`src/rtl/vid_pkg.sv`:
```
// Shared definitions for the AXI4-Stream video pattern generator: pixel layout,
// pattern encodings, colour-bar table and FSM state type.
package vid_pkg;

  // Component index within a pixel; component c occupies bits [c*C_WIDTH +: C_WIDTH].
  localparam int unsigned COMP_B = 0;
  localparam int unsigned COMP_G = 1;
  localparam int unsigned COMP_R = 2;

  typedef enum logic [1:0] {
    PAT_BARS  = 2'd0,
    PAT_RAMP  = 2'd1,
    PAT_SOLID = 2'd2,
    PAT_CHECK = 2'd3
  } pattern_e;

  // Per-bar component on/off flags, bit COMP_x set means that component is full scale.
  localparam logic [2:0] BAR_RGB [8] = '{
    3'b111,  // white
    3'b110,  // yellow
    3'b011,  // cyan
    3'b010,  // green
    3'b101,  // magenta
    3'b100,  // red
    3'b001,  // blue
    3'b000   // black
  };

  typedef enum logic {
    IDLE   = 1'b0,
    ACTIVE = 1'b1
  } state_e;

endpackage

```
`src/rtl/vid_pixel_colour.sv`:
```
// Combinational colour of one pixel given the pattern, its column/line, the current
// colour-bar index and the latched solid colour.
module vid_pixel_colour import vid_pkg::*; #(
  parameter int unsigned C_WIDTH = 8,
  parameter int unsigned SQ_LOG2 = 5
) (
  input  pattern_e             pattern_i,
  input  logic [15:0]          x_i,
  input  logic [15:0]          y_i,
  input  logic [2:0]           bar_i,
  input  logic [3*C_WIDTH-1:0] solid_i,
  output logic [3*C_WIDTH-1:0] pixel_o
);

  // Only the low column bits and the square-select bits matter to the patterns.
  logic unused_coord_bits;
  assign unused_coord_bits = ^{x_i, y_i};

  always_comb begin
    pixel_o = '0;
    unique case (pattern_i)
      PAT_BARS: begin
        for (int c = 0; c < 3; c++) begin
          pixel_o[c*C_WIDTH +: C_WIDTH] = {C_WIDTH{BAR_RGB[bar_i][c]}};
        end
      end
      PAT_RAMP:  pixel_o = {3{x_i[C_WIDTH-1:0]}};
      PAT_SOLID: pixel_o = solid_i;
      PAT_CHECK: pixel_o = (x_i[SQ_LOG2] ^ y_i[SQ_LOG2]) ? '1 : '0;
      default:   pixel_o = '0;
    endcase
  end

endmodule

```
`src/rtl/axis_video_pattern_gen.sv`:
```
// AXI4-Stream test-pattern source: whole frames, PIXEL_PER_CLK pixels per beat,
// tuser marks start of frame and tlast marks end of line.
module axis_video_pattern_gen import vid_pkg::*; #(
  parameter int unsigned H_ACTIVE      = 1920,
  parameter int unsigned V_ACTIVE      = 1080,
  parameter int unsigned PIXEL_PER_CLK = 4,
  parameter int unsigned C_WIDTH       = 8,
  parameter int unsigned SQ_LOG2       = 5
) (
  input  logic                                 SYS_CLK_I,
  input  logic                                 RESET_N_I,
  input  logic                                 ENABLE_I,
  input  logic [1:0]                           PATTERN_SEL_I,
  input  logic [3*C_WIDTH-1:0]                 SOLID_RGB_I,
  output logic [PIXEL_PER_CLK*3*C_WIDTH-1:0]   tdata_O,
  output logic                                 tvalid_O,
  input  logic                                 tready_I,
  output logic                                 tuser_O,
  output logic                                 tlast_O,
  output logic                                 FRAME_DONE_O,
  output logic [15:0]                          FRAME_CNT_O
);

  localparam int unsigned PW        = 3 * C_WIDTH;
  localparam int unsigned BEATS     = H_ACTIVE / PIXEL_PER_CLK;
  localparam int unsigned BAR_BEATS = BEATS / 8;
  localparam int unsigned XW        = $clog2(BEATS);
  localparam int unsigned YW        = (V_ACTIVE > 1) ? $clog2(V_ACTIVE) : 1;
  localparam int unsigned BW        = (BAR_BEATS > 1) ? $clog2(BAR_BEATS) : 1;

  localparam logic [XW-1:0] X_LAST  = XW'(BEATS - 1);
  localparam logic [YW-1:0] Y_LAST  = YW'(V_ACTIVE - 1);
  localparam logic [BW-1:0] BB_LAST = BW'(BAR_BEATS - 1);

  state_e               state_q;
  pattern_e             pat_q;
  logic [PW-1:0]        solid_q;
  logic [XW-1:0]        x_q, x_d;
  logic [YW-1:0]        y_q, y_d;
  logic [2:0]           bar_q, bar_d;
  logic [BW-1:0]        bar_beat_q, bar_beat_d;
  logic [PIXEL_PER_CLK*PW-1:0] tdata_d;

  logic accept, last_x, last_y, frame_end, start, advance, load;
  pattern_e      pix_pat;
  logic [PW-1:0] pix_solid;

  assign accept    = tvalid_O && tready_I;
  assign last_x    = (x_q == X_LAST);
  assign last_y    = (y_q == Y_LAST);
  assign frame_end = accept && last_x && last_y;
  // A new frame starts from IDLE or straight after the previous frame's last beat.
  assign start     = ENABLE_I && ((state_q == IDLE) || frame_end);
  assign advance   = accept && !(last_x && last_y);
  assign load      = start || advance;

  // The beat loaded at a frame start uses the settings being latched on that same edge.
  assign pix_pat   = start ? pattern_e'(PATTERN_SEL_I) : pat_q;
  assign pix_solid = start ? SOLID_RGB_I : solid_q;

  always_comb begin
    x_d        = x_q;
    y_d        = y_q;
    bar_d      = bar_q;
    bar_beat_d = bar_beat_q;
    if (start) begin
      x_d        = '0;
      y_d        = '0;
      bar_d      = '0;
      bar_beat_d = '0;
    end else if (advance) begin
      if (last_x) begin
        x_d        = '0;
        y_d        = y_q + 1'b1;
        bar_d      = '0;
        bar_beat_d = '0;
      end else begin
        x_d = x_q + 1'b1;
        if (bar_beat_q == BB_LAST) begin
          bar_beat_d = '0;
          bar_d      = bar_q + 1'b1;
        end else begin
          bar_beat_d = bar_beat_q + 1'b1;
        end
      end
    end
  end

  for (genvar k = 0; k < PIXEL_PER_CLK; k++) begin : g_pix
    logic [15:0] col;
    assign col = 16'(x_d) * 16'(PIXEL_PER_CLK) + 16'(k);

    vid_pixel_colour #(
      .C_WIDTH (C_WIDTH),
      .SQ_LOG2 (SQ_LOG2)
    ) u_pix (
      .pattern_i (pix_pat),
      .x_i       (col),
      .y_i       (16'(y_d)),
      .bar_i     (bar_d),
      .solid_i   (pix_solid),
      .pixel_o   (tdata_d[k*PW +: PW])
    );
  end

  always_ff @(posedge SYS_CLK_I or negedge RESET_N_I) begin
    if (!RESET_N_I) begin
      state_q      <= IDLE;
      pat_q        <= PAT_BARS;
      solid_q      <= '0;
      x_q          <= '0;
      y_q          <= '0;
      bar_q        <= '0;
      bar_beat_q   <= '0;
      tdata_O      <= '0;
      tvalid_O     <= 1'b0;
      tuser_O      <= 1'b0;
      tlast_O      <= 1'b0;
      FRAME_DONE_O <= 1'b0;
      FRAME_CNT_O  <= '0;
    end else begin
      FRAME_DONE_O <= frame_end;
      if (frame_end) begin
        FRAME_CNT_O <= FRAME_CNT_O + 16'd1;
      end
      if (start) begin
        state_q <= ACTIVE;
        pat_q   <= pattern_e'(PATTERN_SEL_I);
        solid_q <= SOLID_RGB_I;
      end else if (frame_end) begin
        state_q <= IDLE;
      end
      if (load) begin
        x_q        <= x_d;
        y_q        <= y_d;
        bar_q      <= bar_d;
        bar_beat_q <= bar_beat_d;
        tdata_O    <= tdata_d;
        tvalid_O   <= 1'b1;
        tuser_O    <= start;
        tlast_O    <= (x_d == X_LAST);
      end else if (frame_end) begin
        tvalid_O <= 1'b0;
        tuser_O  <= 1'b0;
        tlast_O  <= 1'b0;
      end
    end
  end

endmodule

```
`config.mk`:
```
export PLATFORM = ihp-sg13g2
export DESIGN_NAME = axis_video_pattern_gen
export DESIGN_NICKNAME = d
export VERILOG_FILES = /design/src/rtl/vid_pkg.sv /design/src/rtl/vid_pixel_colour.sv /design/src/rtl/axis_video_pattern_gen.sv
export SDC_FILE = /design/constraint.sdc
export NUM_CORES = 1
export LEC_CHECK = 0
export ABC_AREA = 1
export BUFFER_PORTS_ARGS = -buffer_cell sg13g2_buf_1
export CORE_ASPECT_RATIO = 0.7
export CORE_MARGIN = 18
export CORE_UTILIZATION = 45
export CTS_CLUSTER_SIZE = 4
export DETAILED_ROUTE_END_ITERATION = 7
export GPL_ROUTABILITY_DRIVEN = 1
export PLACE_DENSITY = 0.7
export SLEW_MARGIN = 40
export SYNTH_ARGS = -nofsm -noshare
export SYNTH_HDL_FRONTEND = slang
export SYNTH_SLANG_ARGS = --single-unit
```
`constraint.sdc`:
```
create_clock -name SYS_CLK_I -period 3.6 [get_ports SYS_CLK_I]
set_input_delay 0 -clock SYS_CLK_I [delete_from_list [all_inputs] [get_ports SYS_CLK_I]]
set_output_delay 0 -clock SYS_CLK_I [all_outputs]
set_load 0.05 [all_outputs]
```
Yosys cells after proc, flatten, opt, wreduce, memory -nomap -nowiden
Memory sizes are Yosys's and may differ from the RTL's.
Cells that the tools add are included.
{ "totals": {"ff_bits": 172, "romBits": 24, "input_bits": 30, "n_memories": 1} }
{ "op_classes": {"n_addsub": 8, "magnitude_cmp": 1, "eq_ne": 7, "n_mux": 31, "bitwise_logic": 6, "n_reduce_logical": 16} }
{ "memory_table": {"columns": ["memory", "words", "width", "read_ports", "rd_ports_with_merged_regs", "write_ports", "line", "source"], "rows": [
  ["(name not given)", 8, 3, 1, 0, 0, "vid_pixel_colour.sv:24", "pixel_o[c*C_WIDTH +: C_WIDTH] = {C_WIDTH{BAR_RGB[bar_i][c]}};"]
]} }
{ "op_table": {"columns": ["cell", "count"], "rows": [
  ["one-hot mux 24 bit (4 select lines)", 4],
  ["2-to-1 mux 24 bit", 5],
  ["2-to-1 mux 11 bit", 3],
  ["2-to-1 mux 9 bit", 3],
  ["2-to-1 mux 6 bit", 4],
  ["equality test 9 bit, second input constant", 2],
  ["2-to-1 mux 3 bit", 6],
  ["adder 16 x 1 -> 16 bit, second input constant", 1],
  ["adder 8 x 2 -> 8 bit, second input constant", 2],
  ["adder 11 x 1 -> 11 bit, second input constant", 1],
  ["equality test 11 bit, second input constant", 1],
  ["adder 9 x 1 -> 9 bit, second input constant", 1],
  ["adder 8 x 1 -> 8 bit, second input constant", 1],
  ["nonzero test 2 bit", 4],
  ["adder 6 x 1 -> 6 bit, second input constant", 1],
  ["equality test 6 bit, second input constant", 1],
  ["logical AND 1 bit", 6],
  ["2-to-1 mux 1 bit", 5],
  ["equality test 2 bit, second input constant", 2],
  ["greater-or-equal comparator 4 bit, second input constant", 1],
  ["NOT 3 -> 4 bit", 1],
  ["bitwise XOR 1 bit", 4],
  ["adder 3 x 1 -> 3 bit, second input constant", 1],
  ["AND reduction 3 bit", 1],
  ["other kinds (7)", 8]
]} }

Depth between registers and ports, before layout
Gate-level depths: netlist (run 1).
{ "depth": {"word_depth": 11, "mapped_depth": 17, "depth_no_buf": 15} }

Cells and area by module
A second synthesis (run 1) with hierarchy kept.
{ "hier_totals": {"hier_cells": 951, "hier_area_um2": 16881.1} }
{ "by_module_without_submodules": {"columns": ["module", "instances", "cells_each", "area_per_inst_um2", "seq_area_each_um2"], "rows": [
  ["axis_video_pattern_gen", 1, 551, 12918.5, 8426.1],
  ["vid_pixel_colour", 4, 100, 990.7, 0.0]
]} }

Least setup slack after synthesis (run 1)
No wires, ideal clock.
{ "synth_path": {"kind": "reg2reg", "startpoint": "register FRAME_CNT_O[0]", "endpoint": "register FRAME_CNT_O[15]", "arrival_ns": 1.430, "path_slack_ns": 2.050, "path_stages_with_launch": 14, "path_cell_list": "dfrbpq_1 nand2_1 nor2_1 nand2_1 nor2_1 nand3_1 nor3_1 nand4_1 nor3_1 nand2_1 nand2_1 nand2_1 nand2_1 nand2_1"} }
{ "synth_via": {"elab_chain_cells": 1} }
{ "synth_rtl": {"columns": ["item", "line", "source"], "rows": [
  ["start, declared", "axis_video_pattern_gen.sv:21", "output logic [15:0] FRAME_CNT_O"],
  ["start signal, assigned", "axis_video_pattern_gen.sv:124", "FRAME_CNT_O <= FRAME_CNT_O + 16'd1;"],
  ["adder 16 x 1 -> 16 bit", "axis_video_pattern_gen.sv:124", null]
]} }
Every way passes these cells.
A chain may end at the register's enable or synchronous reset.

Worst setup path after layout (run 1)
{ "layout_path": {"startpoint": "register x_q[8]", "endpoint": "register tdata_O[94]"} }
{ "layout_via": {"elab_chain_cells": 11} }
{ "layout_rtl": {"columns": ["item", "line", "source"], "rows": [
  ["start, declared", "axis_video_pattern_gen.sv:38", "logic [XW-1:0] x_q, x_d;"],
  ["start signal, assigned", "axis_video_pattern_gen.sv:111", "x_q <= '0;"],
  ["start signal, assigned", "axis_video_pattern_gen.sv:134", "x_q <= x_d;"],
  ["equality test 9 bit (*)", "axis_video_pattern_gen.sv:49", "assign last_x = (x_q == X_LAST);"],
  ["branches (longest 10 deep; another with adder 8 x 2 -> 8 bit)", null, null],
  ["end signal, assigned", "axis_video_pattern_gen.sv:138", "tdata_O <= tdata_d;"],
  ["end, declared", "axis_video_pattern_gen.sv:15", "output logic [PIXEL_PER_CLK*3*C_WIDTH-1:0] tdata_O,"]
]} }
Mark *: on every way between the ends. The select of a mux whose other input is x is not followed.

==> results of run 1 <==
## final cells by class
type	count	area [um2]	area share
multi-input combinational	392	3698	0.3144
inverter	60	342.9	0.02915
clock buffer	17	749.3	0.06370
sequential	106	5193	0.4415
timing repair buffer	207	1747	0.1485
clock inverter	6	32.66	0.002776
## kinds of logic after synthesis
group                     synth area share
and+or+nand+nor                     0.2784
DFF                                 0.5218
muxes                              0.02735
xor gates and xnor gates           0.02771
AOI/OAI and AO/OA                  0.03810
buffers and inverters               0.1067
## worst paths after layout
check,start,to,cells past startpoint
worst max-delay path,x_q[8]$_DFFE_PN0P_,tdata_O[94]$_DFFE_PN0P_,15
worst min-delay path,PATTERN_SEL_I[0],pat_q[0]$_DFF_PN0_,5
worst max register to register,x_q[8]$_DFFE_PN0P_,tdata_O[94]$_DFFE_PN0P_,15
worst min register to register,FRAME_CNT_O[11]$_DFFE_PN0P_,FRAME_CNT_O[11]$_DFFE_PN0P_,1
max in group asynchronous,RESET_N_I,FRAME_CNT_O[14]$_DFFE_PN0P_,6
min in group asynchronous,RESET_N_I,tdata_O[64]$_DFFE_PN0P_,2
## stage by stage
stage               instance area, um2  utilization  std cells  hold slack, ps
floorplan                         9952            -        640           84.63
global placement                 10540       0.4920        738           207.4
detailed placement               10540       0.4920        738           204.9
CTS                              11760       0.5490        788           17.46
global route                     11760       0.5490        788           36.68
finish                           11760       0.5490        788           19.79
## Yosys cell counts, types with 4 or more instances
master and n:
nor2_1 66, nor3_1 18, buf_1 67, and2_1 9, mux2_1 15, nor2b_1 14
a21oi_1 9, nor3_2 5, nand3b_1 4, buf_4 7, nand3_1 36, nand4_1 8
buf_8 4, buf_2 4, o21ai_1 24, nand2b_1 11, xor2_1 4, nand2_1 97
nand2_2 22, xnor2_1 15, inv_1 55, dfrbpq_1 106, nor2_2 20
## critical path, delay by kind of cell, from the launching register on
kind | cells | cell delay [ps]
DFF | 1 | 240
buffers and inverters | 1 | 230
and+or+nand+nor | 14 | 1740
## power groups by stage
stage	clock network, mW	registers (mW)	logic, mW
6_report	1.01	1.96	1.12
5_1_grt	1.07	1.98	1.20
4_1_cts	1.03	1.96	1.13
3_5_place_dp	0	1.97	1.11
3_3_place_gp	0	1.96	1.10
2_1_floorplan	0	2.11	0.754
## layer usage
layer,share of wire,wire length [um],vias to the layer above,global-route usage
Metal1,-,-,2348,-
Metal2,0.51,10090,1979,0.1873
Metal3,0.47,9303,50,0.1335
Metal4,0.015,287,0,0.001154
Metal5,0,0,-,0
## state kept, by name, indices dropped and copies added, names as in the netlist
name	count
FRAME_CNT_O	16
state_q	1
tlast_O	1
x_q	9
bar_q	3
pat_q	2
solid_q	24
bar_beat_q	6
y_q	11
tvalid_O	1
FRAME_DONE_O	1
tuser_O	1
tdata_O	30
## timing repair
item,4_1_cts,5_1_grt
hold endpoints to repair,33,0
hold buffers,27,0
resized for setup,0,0
==> run_results.csv, run 1 <==
group,metric,value,unit
worst_setup_path,path_cells,"nand2_2, nor2_2, nand2_1, nor2b_2, nand3_1, nand2_2, nand2_1, buf_1, nand2b_2, nand2_2, nor2_1, nand3_1, nand2_2, nor2_1, nor2_2",
grt,track_usage,0.07915,
clock_tree,cts_inserted_buffers,17,
floorplan,nWellTaps,0,
power_and_ir_drop,comb_power_share,0.274,
yosys,yosys_warnings,1,
worst_hold_path,hold_class,"in2reg",
grt,grt_max_degree,17,
sta,fin_tns_setup,0,ps
place,place_congestion,0.5586,
floorplan,io-pin-count,146,
drt,antenna_left,0,
yosys,synth_top_area_share,0.5218,
drt,via_count,4377,
yosys,ys_types,33,
sta,timing.final.ws_setup,1271,ps
worst_setup_path,crit_required,3780,ps
place,dp_slack,1311,ps
worst_setup_path,cp_max_fo,8,
flow_run,cap_viol_max_count,0,
worst_setup_path,cp-end-kind,"flop",
floorplan,fp.dieW,213.7,um
yosys,synthTopCellsByArea,"dfrbpq_1, nand2_1, buf_1",
power_and_ir_drop,p_clk_frac,0.247,
grt,overflow,0,
worst_setup_path,critPathLaunchType,"flop",
power_and_ir_drop,p_leak,678.7,nW
worst_setup_path,crit_type,"reg2reg",
drt,drc_errors,0,
floorplan,rows,32,
clock_tree,clk_latency,300,ps
worst_setup_path,reg2reg_slack,1270,ps
sta,finClkSkew,4.544,ps
clock_tree,h-tree-depth,4,
yosys,syn_inst,640,
final_layout,nets,814,
clock_tree,cts_root_buf,"buf_8",
final_layout,fill_cells,1164,
final_layout,antennaDiodeCount,0,
yosys,syn_area_per_cell,15.55,um2
outcome,violations,"fanout limit",
yosys,ys.flop_type,"dfrbpq_1",
drt,vias_per_cell,5.555,
power_and_ir_drop,peakVddDrop,7136,uV
drt,wire_per_inst,24.97,um
sta,max_freq,429.4,MHz
final_layout,mostFrequentLayoutCell,"buf_1",
final_layout,most-common-layout-cells,"buf_1, dfrbpq_1, nand2_1",
floorplan,coreArea,0.02142,mm2
yosys,synth_top_area_cell,"dfrbpq_1",
worst_setup_path,cp_slowest_cell,"nand3_1",
worst_setup_path,slowest_delay,300,ps
sta,finalSetupViolCount,0,
yosys,synth_seq_cells,106,
power_and_ir_drop,power_density,347.9,mW/mm2
sta,hold_viol_final,0,
sta,rsz0062_at_grt,"false",
clock_tree,clk_pin_slew_worst_paths,30,ps
sta,worst_slew_pin_slew,363.5,ps
power_and_ir_drop,p_int,2.778,mW
power_and_ir_drop,power_frac_seq,0.479,
place,dp_hpwl,15820,um
grt,grt_pass1_wl,31740,um
clock_tree,cts_tree,"built",
yosys,ys_seq_area_frac,0.5218,
final_layout,synthToLayoutAreaGrowth,18.20,%
worst_setup_path,crit_path_frequent_cell,"nand2_2",
grt,antenna_found_initial,0,
power_and_ir_drop,power_switching,1.314,mW
sta,period_share,0.6469,
drt,drt_wl_total,19680,um
outcome,status,"finished, violations left",
sta,drv_fanout,1,
floorplan,die_y,160.4,um
place,portBuffers,145,
power_and_ir_drop,swShare,0.3210,
grt,grt_pass1_vias,4760,
drt,initialDrtViolationCount,188,
clock_tree,clockBufferDepth,2,
sta,final.min_clock_period,2329,ps
floorplan,start_util,0.4645,
yosys,synth_area,0.009952,mm2
final_layout,layout-drive-gt1-share,0.09645,
drt,drtPass1Iterations,4,
sta,finalMaxSlewViolations,0,
worst_setup_path,arrival,2510,ps
clock_tree,cts_setup_buffers,0,
floorplan,die_area,0.03429,mm2
power_and_ir_drop,total_power,4.092,mW
yosys,synth_nets,670,
sta,slew_headroom,0.8550,
clock_tree,cts_num_sinks,106,
No activity file was read; power rests on OpenSTA's default activity.
==> inputs of run 2 (changes only) <==
PLACE_DENSITY = 0.72   (was 0.7)
clock period = 1.9 ns   (was 3.6 ns; I/O delays follow)
==> run 2 against run 1 <==
The run still ends with fanout limit unresolved; sequential share of layout area fell by 0.78 points; sequential power increased by 89%; register-to-register slack lost 1200 ps; critical endpoint is now tdata_O[72]$_DFFE_PN0P_.
==> run_results.csv, run 2 (synthesis results as in run 1) <==
group,metric,value,unit
sta,holdWs,12.04,ps
worst_hold_path,hold_depth,5,
clock_tree,cts_inserted_buffers,17,
drt,drtPass1Iterations,4,
worst_setup_path,reg2reg_slack,120,ps
final_layout,fin_cells,809,
final_layout,fin_util,0.5593,
worst_setup_path,crit_path_frequent_cell,"nand2_2",
sta,period_share,0.9371,
sta,final.min_clock_period,1781,ps
worst_setup_path,crit_required,2080,ps
final_layout,mostFrequentLayoutCell,"buf_1",
final_layout,nets,835,
sta,drv_fanout,1,
final_layout,top_regs,"tdata_O x30, solid_q x24, FRAME_CNT_O x16",
floorplan,nWellTaps,0,
final_layout,finish.instance_area,0.01198,mm2
worst_setup_path,arrival,1960,ps
place,place_area,0.01065,mm2
sta,slew_headroom,0.8825,
place,dp_hpwl,15860,um
final_layout,most-common-layout-cells,"buf_1, dfrbpq_1, nand2_1",
floorplan,die_area,0.03429,mm2
place,portBuffers,145,
drt,drt_wl_total,20770,um
final_layout,layout-drive-gt1-share,0.1137,
place,placed_cells,750,
worst_setup_path,cp_max_fo,7,
worst_setup_path,ff2ff_path_depth,14,
clock_tree,clk_latency,300,ps
power_and_ir_drop,p_leak,671.9,nW
drt,vias_per_cell,5.679,
place,place_congestion,0.5605,
clock_tree,cts_root_buf,"buf_8",
drt,drc_errors,0,
clock_tree,cts_num_sinks,106,
final_layout,antennaDiodeCount,0,
sta,finalMaxSlewViolations,0,
floorplan,start_util,0.4645,
final_layout,regMostFlops,"tdata_O",
worst_setup_path,cp_slowest_cell,"nand3_1",
outcome,status,"finished, violations left",
drt,via_count,4594,
floorplan,die_y,160.4,um
place,dp_slack,85.62,ps
clock_tree,clk_pin_slew_worst_paths,30,ps
grt,overflow,0,
worst_setup_path,path_cells,"nand2_2, nor2_2, nor2b_2, nand3_1, nand2_2, nand2_2, nand2b_2, nand2_2, nor2_1, nand3_1, buf_2, nand3_1, nand2_2, nand2_1",
final_layout,largest_register_ffs,30,
clock_tree,clockBufferDepth,2,
worst_setup_path,cp-end-kind,"flop",
power_and_ir_drop,peakVddDrop,14060,uV
worst_setup_path,crit_type,"reg2reg",
grt,grt_pass1_vias,4722,
worst_setup_path,cp.depth,14,
sta,rsz0062_at_grt,"true",
power_and_ir_drop,power_density,652.7,mW/mm2
drt,antenna_left,0,
grt,grt_max_degree,17,
clock_tree,cts_tree,"built",
power_and_ir_drop,total_power,7.821,mW
sta,timing.final.ws_setup,119.4,ps
worst_setup_path,critPathBufInv,1,
flow_run,cap_viol_max_count,0,
worst_setup_path,slowest_delay,240,ps
worst_setup_path,critical_path.top_delay_family,"simple AND/OR/NAND/NOR gates",
outcome,violations,"fanout limit",
drt,wire_per_inst,25.67,um
sta,worst_slew_pin_slew,294.6,ps
clock_tree,h-tree-depth,4,
drt,initialDrtViolationCount,216,
floorplan,fp.dieW,213.7,um
floorplan,coreArea,0.02142,mm2
floorplan,rows,32,
sta,finalSetupViolCount,0,
sta,finClkSkew,4.676,ps
worst_setup_path,critPathLaunchType,"flop",
sta,max_freq,561.6,MHz
final_layout,synthToLayoutAreaGrowth,20.40,%
grt,grt_pass1_wl,32240,um
sta,hold_viol_final,0,
worst_hold_path,hold_class,"in2reg",
floorplan,io-pin-count,146,
grt,antenna_found_initial,0,
sta,fin_tns_setup,0,ps
grt,track_usage,0.08069,
## run 2: path summary, 6_finish.rpt
kind	start	endpoint
hold reg to reg	y_q[10]$_DFFE_PN0P_	y_q[10]$_DFFE_PN0P_
max in group asynchronous	RESET_N_I	x_q[2]$_DFFE_PN0P_
setup reg to reg	x_q[6]$_DFFE_PN0P_	tdata_O[72]$_DFFE_PN0P_
min in group asynchronous	RESET_N_I	tdata_O[85]$_DFFE_PN0P_
setup / recovery	x_q[6]$_DFFE_PN0P_	tdata_O[72]$_DFFE_PN0P_
hold / removal	PATTERN_SEL_I[0]	pat_q[0]$_DFF_PN0_
## run 2: cell type report
class / instances / area, um2
multi-input cells: 392 / 3723
inverters: 60 / 342.9
fillers: 1143 / 9442
flip-flops and latches: 106 / 5196
repair buffers: 228 / 1938
clock buffers: 17 / 749.3
clock inverters: 6 / 32.66
## run 2: timing repair
item,in CTS,in global routing
setup buffers,0,10
endpoints found under the setup margin,0,31
gates resized for setup,0,8
hold endpoints to repair,30,0
hold buffers,26,0
## run 2: per-layer routing
layer   vias up  track usage  wire [um]
Metal1     2382            -          -
Metal2     2098       0.1944      10900
Metal3      114       0.1338       9451
Metal4        0    0.0005127        423
Metal5        -            0          0
## run 2: where the power goes
group          internal, mW  total (mW)  switching [mW]
clock                  1.27        1.92           0.651
sequential             3.51        3.71           0.201
combinational         0.509        2.19            1.68
## run 2: tightest hold or removal path: cells and delay by family
kind          cells  cell delay [ps]
buf+inv           3              150
simple gates      2              130
==> inputs of run 3 (changes only) <==
PLACE_DENSITY = 0.68   (was 0.72)
==> run 3 against run 2 <==
The run still ends with fanout limit unresolved; sequential share of layout area decreased by 0.67 points; sequential power about the same; non-clock buffer count increased by 21; first-iteration DRC count decreased by 14%; critical path depth unchanged; clock power about the same; global-route usage decreased by 0.20 points; total power increased by 0.18%.
==> run_results.csv, run 3 (synthesis results as in run 1) <==
group,metric,value,unit
outcome,status,"finished, violations left",
outcome,violations,"fanout limit",
final_layout,largest_register_ffs,30,
clock_tree,h-tree-depth,4,
floorplan,coreArea,0.02142,mm2
final_layout,most-common-layout-cells,"buf_1, dfrbpq_1, nand2_1",
clock_tree,clk_pin_slew_worst_paths,30,ps
drt,drtPass1Iterations,4,
drt,wirelength_metal2,10760,um
power_and_ir_drop,total_power,7.835,mW
drt,antenna_left,0,
grt,grt_pass1_vias,4678,
grt,grt_pass1_wl,31300,um
clock_tree,cts_root_buf,"buf_8",
sta,worst_slew_pin_slew,341.3,ps
floorplan,fp.dieW,213.7,um
floorplan,die_y,160.4,um
grt,grt_max_degree,17,
worst_setup_path,cp_max_fo,8,
final_layout,top_regs,"tdata_O x30, solid_q x24, FRAME_CNT_O x16",
sta,drv_fanout,1,
power_and_ir_drop,p_leak,659.0,nW
sta,final.min_clock_period,1782,ps
drt,initialDrtViolationCount,186,
worst_setup_path,critPathLaunchType,"flop",
sta,max_freq,561.2,MHz
drt,vias_per_cell,5.596,
clock_tree,clk_latency,300,ps
place,place_congestion,0.5425,
sta,finalMaxSlewViolations,0,
power_and_ir_drop,power_frac_seq,0.473,
final_layout,finish.instance_area,0.01218,mm2
sta,slew_headroom,0.8639,
worst_setup_path,cp-end-kind,"flop",
power_and_ir_drop,swShare,0.3223,
worst_setup_path,arrival,1960,ps
sta,hold_viol_final,0,
place,place_area,0.01065,mm2
floorplan,die_area,0.03429,mm2
grt,overflow,0,
final_layout,regMostFlops,"tdata_O",
clock_tree,cts_inserted_buffers,17,
final_layout,layout-drive-gt1-share,0.1205,
power_and_ir_drop,p_int,5.309,mW
final_layout,multi_input_area,0.003712,mm2
power_and_ir_drop,comb_power_share,0.283,
drt,drc_errors,0,
drt,drt_wl_total,20850,um
drt,wire_per_inst,25.12,um
final_layout,regArea,0.005200,mm2
worst_setup_path,crit_required,2070,ps
grt,antenna_found_initial,0,
final_layout,antennaDiodeCount,0,
sta,period_share,0.9378,
clock_tree,clockBufferDepth,2,
drt,via_count,4645,
final_layout,synthToLayoutAreaGrowth,22.37,%
power_and_ir_drop,peakVddDrop,11190,uV
sta,finClkSkew,12.22,ps
final_layout,fill_cells,1146,
power_and_ir_drop,power_density,643.3,mW/mm2
final_layout,nets,856,
power_and_ir_drop,p_clk_frac,0.244,
worst_setup_path,crit_type,"reg2reg",
floorplan,io-pin-count,146,
sta,holdWs,27.67,ps
clock_tree,cts_tree,"built",
flow_run,cap_viol_max_count,0,
floorplan,start_util,0.4645,
place,portBuffers,145,
power_and_ir_drop,power_switching,2.525,mW
place,dp_hpwl,15870,um
grt,track_usage,0.07870,
sta,finalSetupViolCount,0,
final_layout,mostFrequentLayoutCell,"buf_1",
worst_hold_path,hold_class,"in2reg",
floorplan,nWellTaps,0,
clock_tree,cts_num_sinks,106,
drt,wl_metal3,9657,um
drt,route.metal4.wl,400,um
floorplan,rows,32,
-- run 3: through the flow --
stage	worst slack (ps)	util	TNS, ps	cells
after global placement	21.90	0.4973	0	752
final	118.1	0.5684	0	830
after CTS	80.42	0.5550	0	804
after floorplan	349.9	-	0	640
after global routing	-70.42	0.5684	-315.1	830
after detailed placement	-60.38	0.4973	-586.4	752
-- run 3: worst max-delay path, cell delays in order, from the launching register on --
cell      delay, ps
dfrbpq_1        220
nand3_1         150
nor3_2          130
nand3_1         150
nand2_2          70
nand2_2         110
buf_8           110
nand3_1          60
nand2_1          90
nand3_1          70
buf_4           120
buf_1           100
nand3_1         140
nor2_1           90
nor2_1           40
-- run 3: cell type report --
type	count	share of cell area
clock inverter	6	0.002682
inverter	60	0.02861
multi-input combinational	392	0.3048
clock buffer	17	0.06153
timing repair buffer	249	0.1754
sequential	106	0.4270
-- run 3: final timing paths --
path                                        startpoint  cells past startpoint  slack, ps                          end
max                                 y_q[0]$_DFFE_PN0P_                     14        120      tdata_O[80]$_DFFE_PN0P_
min                                   PATTERN_SEL_I[0]                      5         30           pat_q[0]$_DFF_PN0_
max reg2reg                         y_q[0]$_DFFE_PN0P_                     14        120      tdata_O[80]$_DFFE_PN0P_
min reg2reg                FRAME_CNT_O[11]$_DFFE_PN0P_                      1        290  FRAME_CNT_O[11]$_DFFE_PN0P_
max in group asynchronous                    RESET_N_I                      4       1260   FRAME_CNT_O[4]$_DFFE_PN0P_
min in group asynchronous                    RESET_N_I                      2        160      tdata_O[93]$_DFFE_PN0P_
-- run 3: layer usage --
layer,track usage,part of all wire,vias up
Metal4,0,0.019,3
Metal1,-,-,2421
Metal5,0,0.0017,-
Metal3,0.1339,0.46,74
Metal2,0.1858,0.52,2147
-- run 3: power by group through the flow --
stage | Combinational, mW | Sequential [mW] | Clock [mW]
floorplan | 1.43 | 4.01 | 0
global placement | 2.11 | 3.71 | 0
detailed placement | 2.12 | 3.73 | 0
CTS | 2.17 | 3.71 | 1.94
global route | 2.35 | 3.75 | 2.03
finish | 2.21 | 3.71 | 1.91
-- run 3: timing repair --
action,CTS,global route
pin swaps,0,14
gates resized for setup,0,20
setup buffers,3,26
hold endpoints to repair,30,0
setup endpoints to repair,20,30
hold buffers,26,0
